This run uses the IHP SG13G2 PDK with a modified .lib file. The gates' delay, capacitance and power values were changed, so the results differ from those of the original IHP SG13G2. The other PDK files (.lef, .gds, wire RC) are unchanged.

--- src/rtl/prism_in_cond_pkg.sv ---
`default_nettype none
// ============================================================================
//  Module      : prism_in_cond_pkg
//  Description : Shared defaults and edge-classification helpers for the
//                PRISM input conditioner.
//  Contents    : PRISM_IN_WIDTH, PRISM_IN_CNT_W, edge_kind_t, edge_enabled()
//  Revision    : 1.0 - initial release
// ============================================================================
package prism_in_cond_pkg;

    localparam int PRISM_IN_WIDTH = 8;
    localparam int PRISM_IN_CNT_W = 4;

    // Kind of transition the debounced level is about to make this cycle.
    typedef enum logic [1:0] {
        EDGE_NONE = 2'd0,
        EDGE_RISE = 2'd1,
        EDGE_FALL = 2'd2
    } edge_kind_t;

    // True when the given transition kind is enabled for event reporting.
    function automatic logic edge_enabled(input edge_kind_t kind,
                                          input logic       rise_en,
                                          input logic       fall_en);
        return ((kind == EDGE_RISE) && rise_en) ||
               ((kind == EDGE_FALL) && fall_en);
    endfunction

endpackage
`default_nettype wire

--- src/rtl/prism_in_cond_bit.sv ---
`default_nettype none
// ============================================================================
//  Module      : prism_in_cond_bit
//  Description : One conditioned input channel: 2-flop synchronizer,
//                mismatch-run debounce counter, filtered level and
//                enabled edge pulse.
//  Ports       : clk, rst        - clock / synchronous active-high reset
//                din             - raw asynchronous pin
//                thresh          - debounce threshold N
//                rise_en/fall_en - edge event enables
//                filt_out        - debounced level (registered)
//                edge_pulse      - one-cycle enabled edge event (registered)
//  Revision    : 1.0 - initial release
// ============================================================================
module prism_in_cond_bit
    import prism_in_cond_pkg::*;
#(
    parameter int CNT_W = PRISM_IN_CNT_W
) (
    input  logic             clk,
    input  logic             rst,
    input  logic             din,
    input  logic [CNT_W-1:0] thresh,
    input  logic             rise_en,
    input  logic             fall_en,
    output logic             filt_out,
    output logic             edge_pulse
);

    logic             r_sync1;
    logic             r_sync2;
    logic [CNT_W-1:0] r_cnt;
    logic             r_filt;
    logic             r_pulse;

    logic             w_mismatch;
    logic             w_toggle;
    edge_kind_t       w_kind;

    assign w_mismatch = (r_sync2 != r_filt);
    // ">=" rather than "==" so a threshold lowered below the running count
    // still fires on the next mismatch cycle; the count also never wraps
    // because it only increments while below the threshold.
    assign w_toggle   = w_mismatch && (r_cnt >= thresh);

    always_comb begin
        w_kind = EDGE_NONE;
        if (w_toggle) begin
            w_kind = r_filt ? EDGE_FALL : EDGE_RISE;
        end
    end

    always_ff @(posedge clk) begin
        if (rst) begin
            r_sync1 <= 1'b0;
            r_sync2 <= 1'b0;
            r_cnt   <= '0;
            r_filt  <= 1'b0;
            r_pulse <= 1'b0;
        end else begin
            r_sync1 <= din;
            r_sync2 <= r_sync1;
            // Pulse is registered alongside the filter flop so both change
            // on the same edge.
            r_pulse <= edge_enabled(w_kind, rise_en, fall_en);
            if (!w_mismatch) begin
                r_cnt <= '0;
            end else if (w_toggle) begin
                r_filt <= ~r_filt;
                r_cnt  <= '0;
            end else begin
                r_cnt <= r_cnt + CNT_W'(1);
            end
        end
    end

    assign filt_out   = r_filt;
    assign edge_pulse = r_pulse;

endmodule
`default_nettype wire

--- src/rtl/prism_in_cond.sv ---
`default_nettype none
// ============================================================================
//  Module      : prism_in_cond
//  Description : PRISM input conditioner. WIDTH independent channels, each
//                synchronized and debounced, with per-bit edge events,
//                sticky edge flags (write-1-to-clear) and an interrupt.
//  Ports       : clk, rst      - clock / synchronous active-high reset
//                din           - raw asynchronous pins
//                cfg_thresh    - debounce threshold N (shared by all bits)
//                cfg_rise_en   - per-bit rising-edge event enable
//                cfg_fall_en   - per-bit falling-edge event enable
//                flag_clr      - per-bit clear pulse for edge_flags
//                filt_out      - debounced levels
//                edge_pulse    - one-cycle enabled edge events
//                edge_flags    - sticky captured edge events
//                irq           - OR of edge_flags (combinational)
//  Revision    : 1.0 - initial release
// ============================================================================
module prism_in_cond
    import prism_in_cond_pkg::*;
#(
    parameter int WIDTH = PRISM_IN_WIDTH,
    parameter int CNT_W = PRISM_IN_CNT_W
) (
    input  logic             clk,
    input  logic             rst,
    input  logic [WIDTH-1:0] din,
    input  logic [CNT_W-1:0] cfg_thresh,
    input  logic [WIDTH-1:0] cfg_rise_en,
    input  logic [WIDTH-1:0] cfg_fall_en,
    input  logic [WIDTH-1:0] flag_clr,
    output logic [WIDTH-1:0] filt_out,
    output logic [WIDTH-1:0] edge_pulse,
    output logic [WIDTH-1:0] edge_flags,
    output logic             irq
);

    logic [WIDTH-1:0] w_filt;
    logic [WIDTH-1:0] w_pulse;
    logic [WIDTH-1:0] r_flags;

    for (genvar gi = 0; gi < WIDTH; gi++) begin : g_bit
        prism_in_cond_bit #(
            .CNT_W (CNT_W)
        ) u_bit (
            .clk        (clk),
            .rst        (rst),
            .din        (din[gi]),
            .thresh     (cfg_thresh),
            .rise_en    (cfg_rise_en[gi]),
            .fall_en    (cfg_fall_en[gi]),
            .filt_out   (w_filt[gi]),
            .edge_pulse (w_pulse[gi])
        );
    end

    // A new event and a clear on the same bit in the same cycle: the OR of
    // the pulse is applied after masking, so the set wins.
    always_ff @(posedge clk) begin
        if (rst) begin
            r_flags <= '0;
        end else begin
            r_flags <= (r_flags & ~flag_clr) | w_pulse;
        end
    end

    assign filt_out   = w_filt;
    assign edge_pulse = w_pulse;
    assign edge_flags = r_flags;
    assign irq        = |r_flags;

endmodule
`default_nettype wire

--- config.mk ---
export PLATFORM = ihp-sg13g2
export DESIGN_NAME = prism_in_cond
export DESIGN_NICKNAME = d
export VERILOG_FILES = /design/src/rtl/prism_in_cond_pkg.sv /design/src/rtl/prism_in_cond_bit.sv /design/src/rtl/prism_in_cond.sv
export SDC_FILE = /design/constraint.sdc
export NUM_CORES = 1
export LEC_CHECK = 0
export BUFFER_PORTS_ARGS = -buffer_cell sg13g2_buf_2
export CAP_MARGIN = 10
export CORE_ASPECT_RATIO = 0.7
export CORE_MARGIN = 18
export CORE_UTILIZATION = 51
export CTS_BUF_LIST = sg13g2_buf_4 sg13g2_buf_8 sg13g2_buf_16
export CTS_CLUSTER_DIAMETER = 40
export CTS_CLUSTER_SIZE = 5
export DETAILED_ROUTE_END_ITERATION = 7
export GPL_TIMING_DRIVEN = 1
export LIB_FILES = /design/modified/sg13g2_stdcell_typ_1p20V_25C.lib
export PLACE_DENSITY = 0.9
export SYNTH_ARGS = -nofsm -noshare
export SYNTH_HDL_FRONTEND = slang
export SYNTH_HIERARCHICAL = 1
export SYNTH_SLANG_ARGS = --single-unit
--- constraint.sdc ---
create_clock -name clk -period 1.2 [get_ports clk]
set_input_delay 0.12 -clock clk [delete_from_list [all_inputs] [get_ports clk]]
set_output_delay 0.12 -clock clk [all_outputs]
set_load 0.02 [all_outputs]
--- ihp-sg13g2_excerpts/config.mk ---
# From ihp-sg13g2/config.mk (excerpt)
# A value set with ?= is a default, which the design's own settings replace.
export DONT_USE_CELLS += \
sg13g2_lgcp_1 \
sg13g2_sighold \
sg13g2_slgcp_1 \
sg13g2_dfrbp_2
export IO_PLACER_V ?= Metal2
export IO_PLACER_H ?= Metal3
export CORE_MARGIN ?= 17.5
export PLACE_DENSITY ?= 0.65
export MIN_ROUTING_LAYER    ?= Metal2
export MAX_ROUTING_LAYER    ?= Metal5
--- ihp-sg13g2_excerpts/tech.lef ---
# From ihp-sg13g2/lef/sg13g2_tech.lef (excerpt)
LAYER Metal1
  TYPE ROUTING ;
  DIRECTION HORIZONTAL ;
  PITCH 0.42 ;
  WIDTH 0.16 ;
END Metal1
LAYER Metal2
  TYPE ROUTING ;
  DIRECTION VERTICAL ;
  PITCH 0.48 ;
  WIDTH 0.20 ;
END Metal2
LAYER Metal3
  TYPE ROUTING ;
  DIRECTION HORIZONTAL ;
  PITCH 0.42 ;
  WIDTH 0.20 ;
END Metal3
LAYER Metal4
  TYPE ROUTING ;
  DIRECTION VERTICAL ;
  PITCH 0.48 ;
  WIDTH 0.20 ;
END Metal4
LAYER Metal5
  TYPE ROUTING ;
  DIRECTION HORIZONTAL ;
  PITCH 0.42 ;
  WIDTH 0.20 ;
END Metal5
# From ihp-sg13g2/lef/sg13g2_stdcell.lef (excerpt)
SITE CoreSite
  CLASS CORE ;
  SIZE 0.48 BY 3.78 ;
END CoreSite
--- ihp-sg13g2_excerpts/setRC.tcl ---
# From ihp-sg13g2/setRC.tcl (excerpt)
# kohm/um and pF/um, for estimates until the routed wires are extracted.
set_layer_rc -layer Metal2 -resistance 2.53519E-03 -capacitance 1.69121E-04
set_layer_rc -layer Metal3 -resistance 1.54329E-03 -capacitance 1.82832E-04
set_layer_rc -layer Metal4 -resistance 6.31424E-04 -capacitance 1.66454E-04
set_layer_rc -layer Metal5 -resistance 6.84051E-04 -capacitance 8.57431E-05
set_wire_rc -signal -resistance 2.07259E-03 -capacitance 1.73072E-04
set_wire_rc -clock -resistance 2.48603E-03 -capacitance 1.44812E-04
--- ihp-sg13g2_excerpts/modified/cells.lib ---
/* Modified .lib (not the original IHP SG13G2 values) */
/* An excerpt, not the whole library; the values are the modified ones that the flow read. Cells:
   for some kinds of gate, the type with the most instances after synthesis of the first run. It
   also covers part of the worst setup path after synthesis of the first run. Some of that path's
   arcs have their delay table, with only the index points near the path's slews and loads. Where
   several tables fit an arc's edges, the slowest sets its delay; tables that set no delay on this
   path are left out. The other tables are samples, cut to their first index points. Everything else
   is left out. */
/* /design/modified/sg13g2_stdcell_typ_1p20V_25C.lib (modified) */
library (sg13g2_stdcell_typ_1p20V_25C) {
  delay_model : table_lookup;
  capacitive_load_unit (1,pf);
  leakage_power_unit : "1pW";
  time_unit : "1ns";
  voltage_unit : "1V";
  nom_voltage : 1.2;
  power_lut_template (POWER_7x7ds1) {
    variable_1 : input_transition_time;
    variable_2 : total_output_net_capacitance;
  }
  lu_table_template (TIMING_DELAY_7x7ds1) {
    variable_1 : input_net_transition;
    variable_2 : total_output_net_capacitance;
  }
  power_lut_template (passive_POWER_7x1ds1) {
    variable_1 : input_transition_time;
  }
  cell (sg13g2_a21oi_1) {
    area : 9.072;
    cell_leakage_power : 72.1205;
    pin (Y) {
      direction : "output";
      function : "!((A1*A2)+B1)";
    }
    pin (A1) {
      direction : "input";
      capacitance : 0.00319476;
    }
    pin (A2) {
      direction : "input";
      capacitance : 0.00323246;
    }
    pin (B1) {
      direction : "input";
      capacitance : 0.00305099;
    }
  }
  cell (sg13g2_a21oi_2) {
    area : 14.5152;
    pin (Y) {
      direction : "output";
      function : "!((A1*A2)+B1)";
      timing () {
        related_pin : "A2";
        timing_sense : negative_unate;
        timing_type : combinational;
        cell_rise (TIMING_DELAY_7x7ds1) {
          index_1 ("0.0966, 0.174");
          index_2 ("0.001, 0.0468");
          values ( \
            "0.114681, 0.31953", \
            "0.138021, 0.360169" \
          );
        }
      }
    }
    pin (A1) {
      direction : "input";
      capacitance : 0.00616182;
    }
    pin (A2) {
      direction : "input";
      capacitance : 0.0064451;
    }
    pin (B1) {
      direction : "input";
      capacitance : 0.00597852;
    }
  }
  cell (sg13g2_and2_1) {
    area : 9.072;
    cell_leakage_power : 67.4289;
    pin (X) {
      direction : "output";
      function : "(A*B)";
      timing () {
        related_pin : "A";
        timing_sense : positive_unate;
        timing_type : combinational;
        cell_rise (TIMING_DELAY_7x7ds1) {
          index_1 ("0.0186, 0.0966");
          index_2 ("0.001, 0.0234");
          values ( \
            "0.0583418, 0.118872", \
            "0.0866687, 0.148056" \
          );
        }
      }
    }
    pin (A) {
      direction : "input";
      capacitance : 0.00287309;
    }
    pin (B) {
      direction : "input";
      capacitance : 0.00286582;
    }
  }
  cell (sg13g2_buf_2) {
    area : 9.072;
    cell_leakage_power : 119.82;
    pin (X) {
      direction : "output";
      function : "A";
      timing () {
        related_pin : "A";
        timing_sense : positive_unate;
        timing_type : combinational;
        cell_rise (TIMING_DELAY_7x7ds1) {
          index_1 ("0.0186, 0.0966");
          index_2 ("0.001, 0.0468, 0.078");
          values ( \
            "0.0538256, 0.121154, 0.163168", \
            "0.0897681, 0.158134, 0.200102" \
          );
        }
      }
    }
    pin (A) {
      direction : "input";
      capacitance : 0.00227876;
    }
  }
  cell (sg13g2_dfrbpq_1) {
    area : 48.9888;
    cell_leakage_power : 245.048;
    pin (Q) {
      direction : "output";
      function : "IQ";
      timing () {
        related_pin : "CLK";
        timing_sense : non_unate;
        timing_type : rising_edge;
        cell_rise (TIMING_DELAY_7x7ds1) {
          index_1 ("0.0186, 0.0966");
          index_2 ("0.001, 0.0234, 0.039");
          values ( \
            "0.162564, 0.230418, 0.275467", \
            "0.201638, 0.27009, 0.315259" \
          );
        }
      }
    }
    pin (CLK) {
      direction : "input";
      capacitance : 0.00293586;
      internal_power () {
        rise_power (passive_POWER_7x1ds1) {
          index_1 ("0.0186, 0.0966");
          values ( \
            "0.0101631, 0.00980766" \
          );
        }
      }
    }
    pin (D) {
      direction : "input";
      capacitance : 0.0015048;
    }
    pin (RESET_B) {
      direction : "input";
      capacitance : 0.00539186;
    }
    ff (IQ,IQN) {
      clear : "RESET_B'";
      clocked_on : "CLK";
      next_state : "D";
    }
  }
  cell (sg13g2_inv_1) {
    area : 5.4432;
    cell_leakage_power : 39.062;
    pin (Y) {
      direction : "output";
      function : "!(A)";
      timing () {
        related_pin : "A";
        timing_sense : negative_unate;
        timing_type : combinational;
        cell_rise (TIMING_DELAY_7x7ds1) {
          index_1 ("0.0186, 0.0966");
          index_2 ("0.001, 0.0234");
          values ( \
            "0.0306414, 0.126496", \
            "0.0593518, 0.189795" \
          );
        }
      }
    }
    pin (A) {
      direction : "input";
      capacitance : 0.00301082;
    }
  }
  cell (sg13g2_mux2_1) {
    area : 18.144;
    cell_leakage_power : 113.316;
    pin (X) {
      direction : "output";
      function : "(!S*A0)+(S*A1)";
      timing () {
        related_pin : "S";
        timing_sense : negative_unate;
        timing_type : combinational;
        when : "(A0 * !A1)";
        cell_fall (TIMING_DELAY_7x7ds1) {
          index_1 ("0.0966, 0.174");
          index_2 ("0.001, 0.0234");
          values ( \
            "0.247668, 0.342716", \
            "0.278303, 0.37318" \
          );
        }
      }
    }
    pin (A0) {
      direction : "input";
      capacitance : 0.00264152;
    }
    pin (A1) {
      direction : "input";
      capacitance : 0.00274038;
    }
    pin (S) {
      direction : "input";
      capacitance : 0.00479779;
    }
  }
  cell (sg13g2_nand2b_1) {
    area : 9.072;
    cell_leakage_power : 61.7366;
    pin (Y) {
      direction : "output";
      function : "!(!A_N*B)";
      timing () {
        related_pin : "B";
        timing_sense : negative_unate;
        timing_type : combinational;
        cell_fall (TIMING_DELAY_7x7ds1) {
          index_1 ("0.0186, 0.0966");
          index_2 ("0.001, 0.0234");
          values ( \
            "0.042398, 0.148407", \
            "0.0685094, 0.188122" \
          );
        }
      }
      internal_power () {
        related_pin : "B";
        rise_power (POWER_7x7ds1) {
          index_1 ("0.0186, 0.0966, 0.174");
          index_2 ("0.001, 0.0234");
          values ( \
            "0.00224079, 0.00240873", \
            "0.00208211, 0.00226405", \
            "0.00222512, 0.00219788" \
          );
        }
      }
    }
    pin (A_N) {
      direction : "input";
      capacitance : 0.00179374;
    }
    pin (B) {
      direction : "input";
      capacitance : 0.0024203;
    }
  }
  cell (sg13g2_nor2b_1) {
    area : 9.072;
    cell_leakage_power : 97.6935;
    pin (Y) {
      direction : "output";
      function : "!(A+!B_N)";
      timing () {
        related_pin : "A";
        timing_sense : negative_unate;
        timing_type : combinational;
        cell_rise (TIMING_DELAY_7x7ds1) {
          index_1 ("0.0186, 0.0966");
          index_2 ("0.001, 0.0234");
          values ( \
            "0.0434461, 0.206748", \
            "0.0716525, 0.250133" \
          );
        }
      }
      internal_power () {
        related_pin : "B_N";
        rise_power (POWER_7x7ds1) {
          index_1 ("0.0186, 0.0966, 0.174");
          index_2 ("0.001, 0.0234");
          values ( \
            "0.00410389, 0.00426121", \
            "0.00401018, 0.00421155", \
            "0.00397881, 0.00416377" \
          );
        }
      }
    }
    pin (A) {
      direction : "input";
      capacitance : 0.00271884;
    }
    pin (B_N) {
      direction : "input";
      capacitance : 0.00210731;
    }
  }
  cell (sg13g2_o21ai_1) {
    area : 9.072;
    cell_leakage_power : 97.5128;
    pin (Y) {
      direction : "output";
      function : "!((A1+A2)*B1)";
      timing () {
        related_pin : "A1";
        timing_sense : negative_unate;
        timing_type : combinational;
        cell_fall (TIMING_DELAY_7x7ds1) {
          index_1 ("0.174, 0.3294");
          index_2 ("0.001, 0.0234");
          values ( \
            "0.104268, 0.239306", \
            "0.129305, 0.295277" \
          );
        }
      }
    }
    pin (A1) {
      direction : "input";
      capacitance : 0.00259609;
    }
    pin (A2) {
      direction : "input";
      capacitance : 0.00257226;
    }
    pin (B1) {
      direction : "input";
      capacitance : 0.00247142;
    }
  }
  cell (sg13g2_tiehi) {
    area : 7.2576;
    cell_leakage_power : 44.1302;
    pin (L_HI) {
      direction : "output";
      function : "1";
    }
  }
  cell (sg13g2_xnor2_1) {
    area : 14.5152;
    cell_leakage_power : 93.4882;
    pin (Y) {
      direction : "output";
      function : "!(A^B)";
      timing () {
        related_pin : "A";
        timing_sense : non_unate;
        timing_type : combinational;
        cell_rise (TIMING_DELAY_7x7ds1) {
          index_1 ("0.0186, 0.0966, 0.174");
          index_2 ("0.001, 0.0234");
          values ( \
            "0.0592917, 0.203192", \
            "0.0893122, 0.238255", \
            "0.107961, 0.26854" \
          );
        }
      }
    }
    pin (A) {
      direction : "input";
      capacitance : 0.00489096;
    }
    pin (B) {
      direction : "input";
      capacitance : 0.00442683;
    }
  }
}
The following results are with the modified .lib, not the original.
### Use of the excerpt's cells after synthesis of the first run

Instances and area
* dfrbpq_1: count 72, total area 3527.2 um^2
* nor2b_1: count 42, total area 381.0 um^2
* nand2b_1: count 38, total area 344.7 um^2
* inv_1: count 31, total area 168.7 um^2
* a21oi_1: count 17, total area 154.2 um^2
* xnor2_1: count 16, total area 232.2 um^2
* o21ai_1: count 15, total area 136.1 um^2
* tiehi: count 9, total area 65.3 um^2
* a21oi_2: count 8, total area 116.1 um^2
* mux2_1: count 1, total area 18.1 um^2
* and2_1: count 1, total area 9.1 um^2
* buf_2: count 1, total area 9.1 um^2
* types not in the excerpt (10): count 128, total area 1255.6 um^2
* all cells: count 379, total area 6417.5 um^2

### Slew, load and delay along the worst setup path after synthesis of the first run

Ideal clock, no wire load.

* path kind: reg2reg
* launch clock arrival: 0.0000 ns

Arcs
* dfrbpq_1: timing arc CLK to Q, edge in and out rise to rise, input slew 0.0000 ns, fanout 5, output load 0.0147 pF, arc delay 0.1947 ns
* nand2b_1: timing arc B to Y, edge in and out rise to fall, input slew 0.0726 ns, fanout 1, output load 0.0031 pF, arc delay 0.0713 ns
* a221oi_1: timing arc B1 to Y, edge in and out fall to rise, input slew 0.0432 ns, fanout 2, output load 0.0055 pF, arc delay 0.2104 ns
* o21ai_1: timing arc A1 to Y, edge in and out rise to fall, input slew 0.2014 ns, fanout 2, output load 0.0086 pF, arc delay 0.1566 ns
* a21oi_2: timing arc A2 to Y, edge in and out fall to rise, input slew 0.1038 ns, fanout 5, output load 0.0161 pF, arc delay 0.1851 ns
* mux2_1: timing arc S to X, edge in and out rise to fall, input slew 0.1469 ns, fanout 1, output load 0.0015 pF, arc delay 0.2698 ns

* data arrival time: 1.0879 ns
* data required time: 1.0682 ns
* slack: -0.0197 ns

The following results are with the modified .lib, not the original.
==> flow_summary.yaml, run 1 <==
pwr:
  ir_drop_uv: 11840
  p_per_area_mw_per_mm2: 609.0
  p_int_mw: 5.067
  switching_share_pct: 16.50
  clockPowerShare_pct: 44.4
  report.power.total_mw: 6.068
  seqPwrFrac_pct: 50.0
  p_leak_nw: 149.1
  switchingPower_mw: 1.001
  comb_power_share_pct: 5.6
timing:
  drv_slew: 0
  fin_crit_ns: 1.297
  rsz0062_at_grt: "true"
  worstMarginPinSlew_ns: 0.2946
  drv_fanout: 1
  layout_worst_path_cycle_share_pct: 108.1
  slew_headroom_pct: 88.25
  finClkSkew_ns: 0.003670
  finalHoldViolCount: 0
  fin_ws_ns: -0.09661
  tns_ns: -1.756
  finalSetupViolCount: 40
  fmax_mhz: 771.2
logic_synthesis:
  yosysTopAreaCell: "dfrbpq_1"
  synth_top_area_share_pct: 54.96
  synthCells: 379
  avgSynthCellArea_um2: 16.93
  synth_common_cells: "dfrbpq_1, nor2b_1, nand2b_1"
  synthDistinctLibCells: 22
  synthFlopType: "dfrbpq_1"
  ys_seq_area_share_pct: 54.96
  ys_ff_latch: 72
  yosys_warnings: 11
  synth_area_leaders: "dfrbpq_1, nor2b_1, nand2b_1, nor3_1, xnor2_1"
  netlist_area_mm2: 0.006418
  synth.most_common_cell: "dfrbpq_1"
placed_design:
  dp_slack_ns: -0.1752
  routabilityCongestion: 0.4827
  port_buffers: 62
  place_hpwl_um: 10090
routing:
  drt_iter0_drc: 418
  drtAntennaViolNets: 0
  drt-total-wl_um: 17270
  wl_per_cell_um: 25.54
  dr.pass1.iters: 5
  num_vias: 3833
  drc: 0
  vias_per_cell: 5.670
floorplan:
  pin_count: 63
  core-area_mm2: 0.01211
  dieArea_mm2: 0.02209
  die_w_um: 170.1
  die_h_um: 129.9
  num_rows: 24
  initial_utilization_pct: 53.01
  tapCellCount: 0
cts:
  clock_latency_ns: 0.41
  cts_buffer_depth: 2
  cts_root_buf: "buf_4"
  cts_buffers: 17
  h-tree-depth: 4
  cts_sinks: 72
  clk_pin_slew_ns: 0.03
  cts_tree: "built"
job:
  maxCapViolations: 0
cells_and_area:
  areaGrowthSynthToFinish_pct: 55.27
  num_antenna_cells: 0
  nets: 708
  layout-drive-gt1-share_pct: 28.40
  nFillCells: 415
run_status:
  violations: "fanout limit, setup timing"
  status: "complete, but fails checks"
worst_setup_path:
  cp.required_ns: 1.45
  worstSetupStartpointType: "flip-flop"
  critical_path_class: "flip-flop to flip-flop"
  critPathArrivalTime_ns: 1.54
  critPathMaxFanout: 4
  endpoint_kind: "flip-flop"
  r2r_setup_slack_ns: -0.1
global_route:
  antenna_found_initial: 0
  grt_start_max_net_pins: 17
  grt_pass1_vias: 3472
  grt_pass1_wl_um: 22950
  track_usage_pct: 9.104
  grt_overflow: 0
hold_path:
  min_path_type: "input port to flip-flop"
==> flip-flops by register name, summed over array words and instances, names as in the netlist <==
| register | cells |
|---|---|
| g_bit.u_bit/r_sync2 | 8 |
| g_bit.u_bit/r_sync1 | 8 |
| g_bit.u_bit/r_cnt | 32 |
| g_bit.u_bit/filt_out | 8 |
| g_bit.u_bit/edge_pulse | 8 |
| edge_flags | 8 |
==> critical path, cell delays in order, from the launching register on <==
cell,delay [ns]
dfrbpq_1,0.21
nor2b_1,0.10
a221oi_1,0.14
buf_2,0.12
o21ai_1,0.21
buf_2,0.14
nand2_2,0.09
nor3_2,0.13
==> power by group through the flow <==
stage               registers (mW)  clock network (mW)  logic [mW]
finish                        3.04                2.69       0.339
global route                  3.04                2.83       0.367
CTS                           3.03                2.71       0.291
detailed placement            3.06                   0       0.226
global placement              3.06                   0       0.217
floorplan                     3.06                   0       0.112
==> stage by stage <==
step | instance area (um^2) | utilization, % | std cells | hold WS (ns)
2_1_floorplan | 6875 | - | 442 | 0.1793
3_3_place_gp | 8049 | 66.49 | 585 | 0.2720
3_5_place_dp | 8049 | 66.49 | 585 | 0.2738
4_1_cts | 9518 | 78.63 | 653 | 0.008717
5_1_grt | 9965 | 82.31 | 676 | 0.01976
6_report | 9965 | 82.31 | 676 | 0.01882
==> logic make-up after synthesis <==
kind of cell | count (synthesis) | share of synthesized area (%)
xor+xnor | 24 | 5.428
simple gates | 178 | 24.31
flops | 72 | 54.96
mux | 1 | 0.2827
other cells | 9 | 1.018
compound gates | 62 | 11.11
buf+inv | 33 | 2.884
==> layout by cell type (no fill, tap or decap), drive strengths merged, types with 2 or more instances in the layout <==
master	Yosys	final
xnor2	16	16
a21o	7	7
nand2b	38	38
nand3	16	16
tiehi	9	72
nand2	30	30
nor4	2	2
dlygate4sd3	0	30
nor2	16	16
inv	32	40
o21ai	15	15
a221oi	15	15
nor3	32	32
dfrbpq	72	72
nor2b	42	42
a21oi	25	25
buf	1	197
xor2	8	8
==> layout make-up <==
| type | instances | area (um^2) | area share (%) |
|---|---|---|---|
| clock inverter | 8 | 43.55 | 0.4370 |
| tie | 72 | 522.5 | 5.244 |
| multi-input combinational | 265 | 2914 | 29.24 |
| sequential | 72 | 3558 | 35.71 |
| timing repair buffer | 210 | 1994 | 20.01 |
| inverter | 32 | 192.3 | 1.930 |
| clock buffer | 17 | 740.3 | 7.429 |
==> per-layer routing <==
metal   up-vias  GRT usage (%)  routed length, um
Metal1     1845              -                  -
Metal2     1771          24.10               9259
Metal3      215          13.29               6600
Metal4        2         0.1815               1396
Metal5        -              0                 10
==> path summary, 6_finish.rpt <==
path	from	to	depth (start not counted)
worst max register to register	g_bit[4].u_bit/r_cnt[0]$_SDFF_PP0_	g_bit[4].u_bit/r_cnt[0]$_SDFF_PP0_	7
worst min register to register	g_bit[4].u_bit/r_sync1$_SDFF_PP0_	g_bit[4].u_bit/r_sync2$_SDFF_PP0_	1
worst max-delay path	g_bit[4].u_bit/r_cnt[0]$_SDFF_PP0_	g_bit[4].u_bit/r_cnt[0]$_SDFF_PP0_	7
worst min-delay path	cfg_fall_en[1]	g_bit[1].u_bit/edge_pulse$_SDFF_PP0_	4
==> timing repair <==
item,4_1_cts,5_1_grt
cloned,0,0
hold buffers,29,1
endpoints found under the setup margin,33,47
pin swaps,20,41
setup buffers,14,24
hold endpoints to repair,22,1
resized for setup,24,65
Power figures use the tool's default switching activity.
==> run 2, diff against run 1 <==
- CORE_ASPECT_RATIO: 0.7 -> 1.25
- SYNTH_HIERARCHICAL: 1 -> default
The following results are with the modified .lib, not the original.
==> run 2 against run 1 <==
Against the previous run: non-clock buffer count decreased by 60; highest routed layer unchanged; cell count shrank 12%; sequential share of layout area increased by 2.9 points; synthesized area increased by 1.4%; the run still ends with fanout limit, setup timing unresolved; first-iteration DRC count shrank 13%.
==> flow_summary.yaml, run 2 <==
pwr:
  p_per_area_mw_per_mm2: 654.4
  p_leak_nw: 198.2
  report.power.total_mw: 6.037
  ir_drop_uv: 11970
global_route:
  grt_overflow: 0
  antenna_found_initial: 0
  grt_pass1_wl_um: 22620
  grt_start_max_net_pins: 17
  track_usage_pct: 9.196
  grt_pass1_vias: 3280
worst_setup_path:
  endpoint_kind: "flip-flop"
  cp.required_ns: 1.43
  critical_path_class: "flip-flop to flip-flop"
  worst_path_max_delay_cell: "a221oi_1"
  cpPeakStageDelay_ns: 0.24
  critPathMaxFanout: 3
  critPathArrivalTime_ns: 1.61
  path_cells: "nand2b_1 > a21o_1 > a221oi_1 > buf_2 > nor2_1 > nor3_1"
  worstSetupStartpointType: "flip-flop"
  reg2reg_depth: 6
routing:
  num_vias: 3569
  drt-total-wl_um: 15780
  wl_per_cell_um: 26.39
  drtAntennaViolNets: 0
  dr.pass1.iters: 5
  drc: 0
  drt_iter0_drc: 365
  vias_per_cell: 5.968
timing:
  drv_slew: 0
  finClkSkew_ns: 0.005245
  drv_fanout: 1
  fin_crit_ns: 1.384
  worstMarginPinSlew_ns: 0.2826
  fmax_mhz: 722.6
  fin_ws_ns: -0.1838
  finalHoldViolCount: 0
  slew_headroom_pct: 88.73
  layout_worst_path_cycle_share_pct: 115.3
  finalSetupViolCount: 19
  rsz0062_at_grt: "true"
placed_design:
  dp_slack_ns: -0.1329
  routabilityCongestion: 0.5303
  place_hpwl_um: 9550
  port_buffers: 62
logic_synthesis:
  yosysTopAreaCell: "dfrbpq_1"
  synth_common_cells: "dfrbpq_1, nor3_1, nor2_1"
  synth_area_leaders: "dfrbpq_1, nor3_1, a21oi_1, nor2b_1, xnor2_1"
  netlist_area_mm2: 0.006505
  synthDistinctLibCells: 30
  synthCells: 378
  synthFlopType: "dfrbpq_1"
  avgSynthCellArea_um2: 17.21
  ys_ff_latch: 72
  synth_top_area_share_pct: 54.23
  yosys_warnings: 1
  synth.most_common_cell: "dfrbpq_1"
  ys_seq_area_share_pct: 54.23
cells_and_area:
  num_antenna_cells: 0
  largest_register_ffs: 32
  top_register: "g_bit.u_bit.r_cnt"
  layout-drive-gt1-share_pct: 24.75
  layout_common_cells: "buf_2, tiehi, dfrbpq_1, buf_1, inv_1"
  nets: 630
  areaGrowthSynthToFinish_pct: 41.81
  final_common_cell: "buf_2"
floorplan:
  dieArea_mm2: 0.02223
  num_rows: 33
  pin_count: 63
  die_w_um: 137.0
  die_h_um: 162.3
  core-area_mm2: 0.01251
  initial_utilization_pct: 51.98
  tapCellCount: 0
cts:
  cts_buffers: 17
  cts_buffer_depth: 2
  clk_pin_slew_ns: 0.03
  h-tree-depth: 4
  clock_latency_ns: 0.41
  cts_sinks: 72
  cts_root_buf: "buf_4"
  cts_tree: "built"
hold_path:
  hold_depth: 4
  min_path_type: "input port to flip-flop"
run_status:
  violations: "fanout limit, setup timing"
  status: "complete, but fails checks"
job:
  maxCapViolations: 0
## run 2: timing repair
item                                   in CTS  in global routing
setup endpoints to repair                  19                 45
setup buffers                               9                 23
pin swaps                                  12                 36
gates resized for setup                    21                 41
hold buffers                               24                  2
endpoints found under the hold margin      22                  2
## run 2: cells by family after synthesis
kind of cell,Yosys count,share of synthesized area [%]
xor gates and xnor gates,24,5.356
AOI/OAI and AO/OA,69,10.79
DFF,72,54.23
other,1,0.1116
muxes,3,0.8369
buffers and inverters,60,8.034
and+or+nand+nor,149,20.64
## run 2: metal layers
metal / up-vias / wire length [um] / global-route usage (%)
Metal3: 255 / 4927 / 10.62
Metal5: - / 46 / 0
Metal4: 8 / 1815 / 1.580
Metal2: 1604 / 8994 / 27.28
Metal1: 1702 / - / -
## run 2: worst max-delay path: cells and delay by family, from the launching register on
kind / cells / cell delay (ns)
AO/OA/AOI/OAI: 2 / 0.44
AND/OR/NAND/NOR: 3 / 0.42
buffers and inverters: 1 / 0.14
flip-flops: 1 / 0.20
## run 2: area by class of cell
cell class | count | area (um^2)
clock inverters | 8 | 43.55
flip-flops and latches | 72 | 3558
inverters | 34 | 268.5
repair buffers | 150 | 1459
multi-input cells | 245 | 2633
clock buffers | 17 | 740.3
tie cells | 72 | 522.5
fillers | 476 | 3290
## run 2: final timing paths
check,startpoint,slack [ns],endpoint
worst max-delay path,g_bit[0].u_bit.r_cnt[0]$_SDFF_PP0_,-0.18,g_bit[0].u_bit.r_cnt[1]$_SDFF_PP0_
worst min-delay path,cfg_fall_en[3],0.03,g_bit[3].u_bit.edge_pulse$_SDFF_PP0_
worst max register to register,g_bit[0].u_bit.r_cnt[0]$_SDFF_PP0_,-0.18,g_bit[0].u_bit.r_cnt[1]$_SDFF_PP0_
worst min register to register,g_bit[7].u_bit.r_sync1$_SDFF_PP0_,0.28,g_bit[7].u_bit.r_sync2$_SDFF_PP0_
## run 2: power breakdown
part | internal, mW | total (mW) | switching [mW]
Clock | 1.87 | 2.68 | 0.809
Combinational | 0.149 | 0.318 | 0.169
Sequential | 3.03 | 3.04 | 0.0154
## run 2: stage by stage
step / cell area (um^2) / instances / hold WS (ns) / utilization (%) / TNS, ns
after floorplan: 7020 / 449 / 0.2254 / - / 0
after global placement: 7521 / 515 / 0.2710 / 60.10 / -0.1510
after detailed placement: 7521 / 515 / 0.2738 / 60.10 / -1.252
after CTS: 8849 / 573 / 0.002731 / 70.71 / -0.06527
after global routing: 9224 / 598 / 0.007837 / 73.71 / -2.921
final: 9224 / 598 / 0.03090 / 73.71 / -1.034
==> run 3, diff against run 2 <==
- SYNTH_HIERARCHICAL: default -> 1
The following results are with the modified .lib, not the original.
==> run 3 against run 2 <==
Against the previous run: the run still ends with fanout limit, setup timing unresolved; utilization grew 8.3 points; flip-flop and latch count stayed put; hold slack improved by 0.0070 ns; cell count up 13%; via count grew 9.9%; final area increased by 7.4%; fmax up 0.53%; clock power about the same; die area down 1.0%; count of clock-buffer cells in the layout is the same; largest cell class unchanged; highest routed layer unchanged.
==> flow_summary.yaml, run 3 (same netlist as run 1, synthesis figures left out) <==
routing:
  num_vias: 3921
  drtAntennaViolNets: 0
  drt_iter0_drc: 345
  vias_per_cell: 5.800
  drt-total-wl_um: 16890
  dr.pass1.iters: 5
  drc: 0
  wl_per_cell_um: 24.98
placed_design:
  dp.cells: 582
  port_buffers: 62
  routabilityCongestion: 0.4938
  dp_slack_ns: -0.2325
  place_hpwl_um: 9490
timing:
  finClkSkew_ns: 0.004503
  fmax_mhz: 726.5
  drv_fanout: 1
  rsz0062_at_grt: "true"
  fin_ws_ns: -0.1765
  worstMarginPinSlew_ns: 0.2887
  slew_headroom_pct: 88.49
  finalSetupViolCount: 27
  fin_crit_ns: 1.376
  drv_slew: 0
  layout_worst_path_cycle_share_pct: 114.7
  finalHoldViolCount: 0
global_route:
  grt_overflow: 0
  use_metal3_pct: 11.88
  grt_pass1_wl_um: 22890
  grt_start_max_net_pins: 17
  use_metal2_pct: 26.47
  grt.busiest_layer: "Metal2"
  antenna_found_initial: 0
  track_usage_pct: 9.360
  grt_pass1_vias: 3524
  metal4_usage_pct: 0.6400
worst_setup_path:
  endpoint_kind: "flip-flop"
  critical_path_class: "flip-flop to flip-flop"
  regToRegStartpoint: "g_bit[1].u_bit/r_cnt[2]$_SDFF_PP0_"
  cp.required_ns: 1.47
  worstSetupStartpointType: "flip-flop"
  critPathMaxFanout: 3
  critPathArrivalTime_ns: 1.65
  critPathLaunch: "g_bit[1].u_bit/r_cnt[2]$_SDFF_PP0_"
floorplan:
  die_h_um: 161.4
  tapCellCount: 0
  dieArea_mm2: 0.02201
  initial_utilization_pct: 53.14
  core-area_mm2: 0.01208
  die_w_um: 136.3
  num_rows: 32
  pin_count: 63
cells_and_area:
  nets: 708
  final_common_cell: "buf_2"
  layout_common_cells: "buf_2, buf_1, tiehi, dfrbpq_1, nand2b_1"
  num_antenna_cells: 0
  layout-drive-gt1-share_pct: 26.48
  nFillCells: 388
  areaGrowthSynthToFinish_pct: 54.40
  top_register: "g_bit.u_bit/r_cnt"
  fin_cells: 676
  largest_register_ffs: 32
pwr:
  p_int_mw: 5.067
  p_per_area_mw_per_mm2: 611.4
  comb_power_share_pct: 5.5
  ir_drop_uv: 6744
  p_leak_nw: 153.5
  clockPowerShare_pct: 44.4
  seqPwrFrac_pct: 50.1
  switchingPower_uw: 991.3
  switching_share_pct: 16.36
hold_path:
  min_path_type: "input port to flip-flop"
  worstHoldStart: "cfg_fall_en[5]"
cts:
  clock_latency_ns: 0.41
  h-tree-depth: 4
  cts_sinks: 72
  cts_buffer_depth: 2
  cts_tree: "built"
  cts_root_buf: "buf_4"
  cts_buffers: 17
  clk_pin_slew_ns: 0.03
job:
  maxCapViolations: 0
run_status:
  violations: "fanout limit, setup timing"
  status: "complete, but fails checks"
[run 3: routing by layer]
layer | wire length [um] | vias to the layer above
Metal1 | - | 1849
Metal2 | 9203 | 1784
Metal3 | 5695 | 286
Metal4 | 1988 | 2
Metal5 | 1 | -
[run 3: power by group through the flow]
stage                     logic (mW)  registers, mW  clock network, mW
after global routing           0.360           3.04               2.82
after floorplan                0.112           3.06                  0
final                          0.331           3.04               2.69
after detailed placement       0.221           3.06                  0
after CTS                      0.290           3.03               2.69
after global placement         0.212           3.06                  0
[run 3: path summary, 6_finish.rpt]
check                                          to  cells after the start  slack, ns
min          g_bit[5].u_bit/edge_pulse$_SDFF_PP0_                      4       0.04
min reg2reg     g_bit[3].u_bit/r_sync2$_SDFF_PP0_                      1       0.28
max          g_bit[1].u_bit/filt_out$_SDFFE_PP0P_                      7      -0.18
max reg2reg  g_bit[1].u_bit/filt_out$_SDFFE_PP0P_                      7      -0.18
[run 3: cell type report]
| cell class | count | area (um^2) | area share (%) |
|---|---|---|---|
| Clock buffer | 17 | 740.3 | 7.471 |
| Multi-Input combinational cell | 265 | 2861 | 28.88 |
| Timing Repair Buffer | 210 | 1998 | 20.16 |
| Clock inverter | 8 | 43.55 | 0.4395 |
| Tie cell | 72 | 522.5 | 5.274 |
| Inverter | 32 | 190.5 | 1.923 |
| Sequential cell | 72 | 3553 | 35.85 |
[run 3: metrics by stage]
| stage | utilization [%] | total power [mW] | cell area [um^2] | hold WS, ns | setup TNS [ns] |
|---|---|---|---|---|---|
| 3_3_place_gp | 66.41 | 3.272 | 8020 | 0.2711 | -1.730 |
| 2_1_floorplan | - | 3.175 | 6875 | 0.1793 | 0 |
| 5_1_grt | 82.05 | 6.215 | 9908 | 0.04590 | -4.983 |
| 6_report | 82.05 | 6.058 | 9908 | 0.03788 | -2.292 |
| 4_1_cts | 78.70 | 6.017 | 9504 | 0.03132 | -0.1228 |
| 3_5_place_dp | 66.41 | 3.282 | 8020 | 0.2708 | -4.258 |
[run 3: worst max-delay path, stage by stage, from the launching register on]
cell,delay [ns]
dfrbpq_2,0.22
buf_1,0.09
nor2b_1,0.11
nand2b_1,0.15
o21ai_1,0.24
buf_2,0.15
nand3_1,0.14
a21oi_2,0.14
[run 3: timing repair]
item                       in CTS  in global routing
hold buffers                   34                  0
cloned                          0                  0
setup buffers                  14                 22
gates resized for setup        11                 66
setup endpoints to repair      18                 48
hold endpoints to repair       25                  0
pin swaps                      15                 40
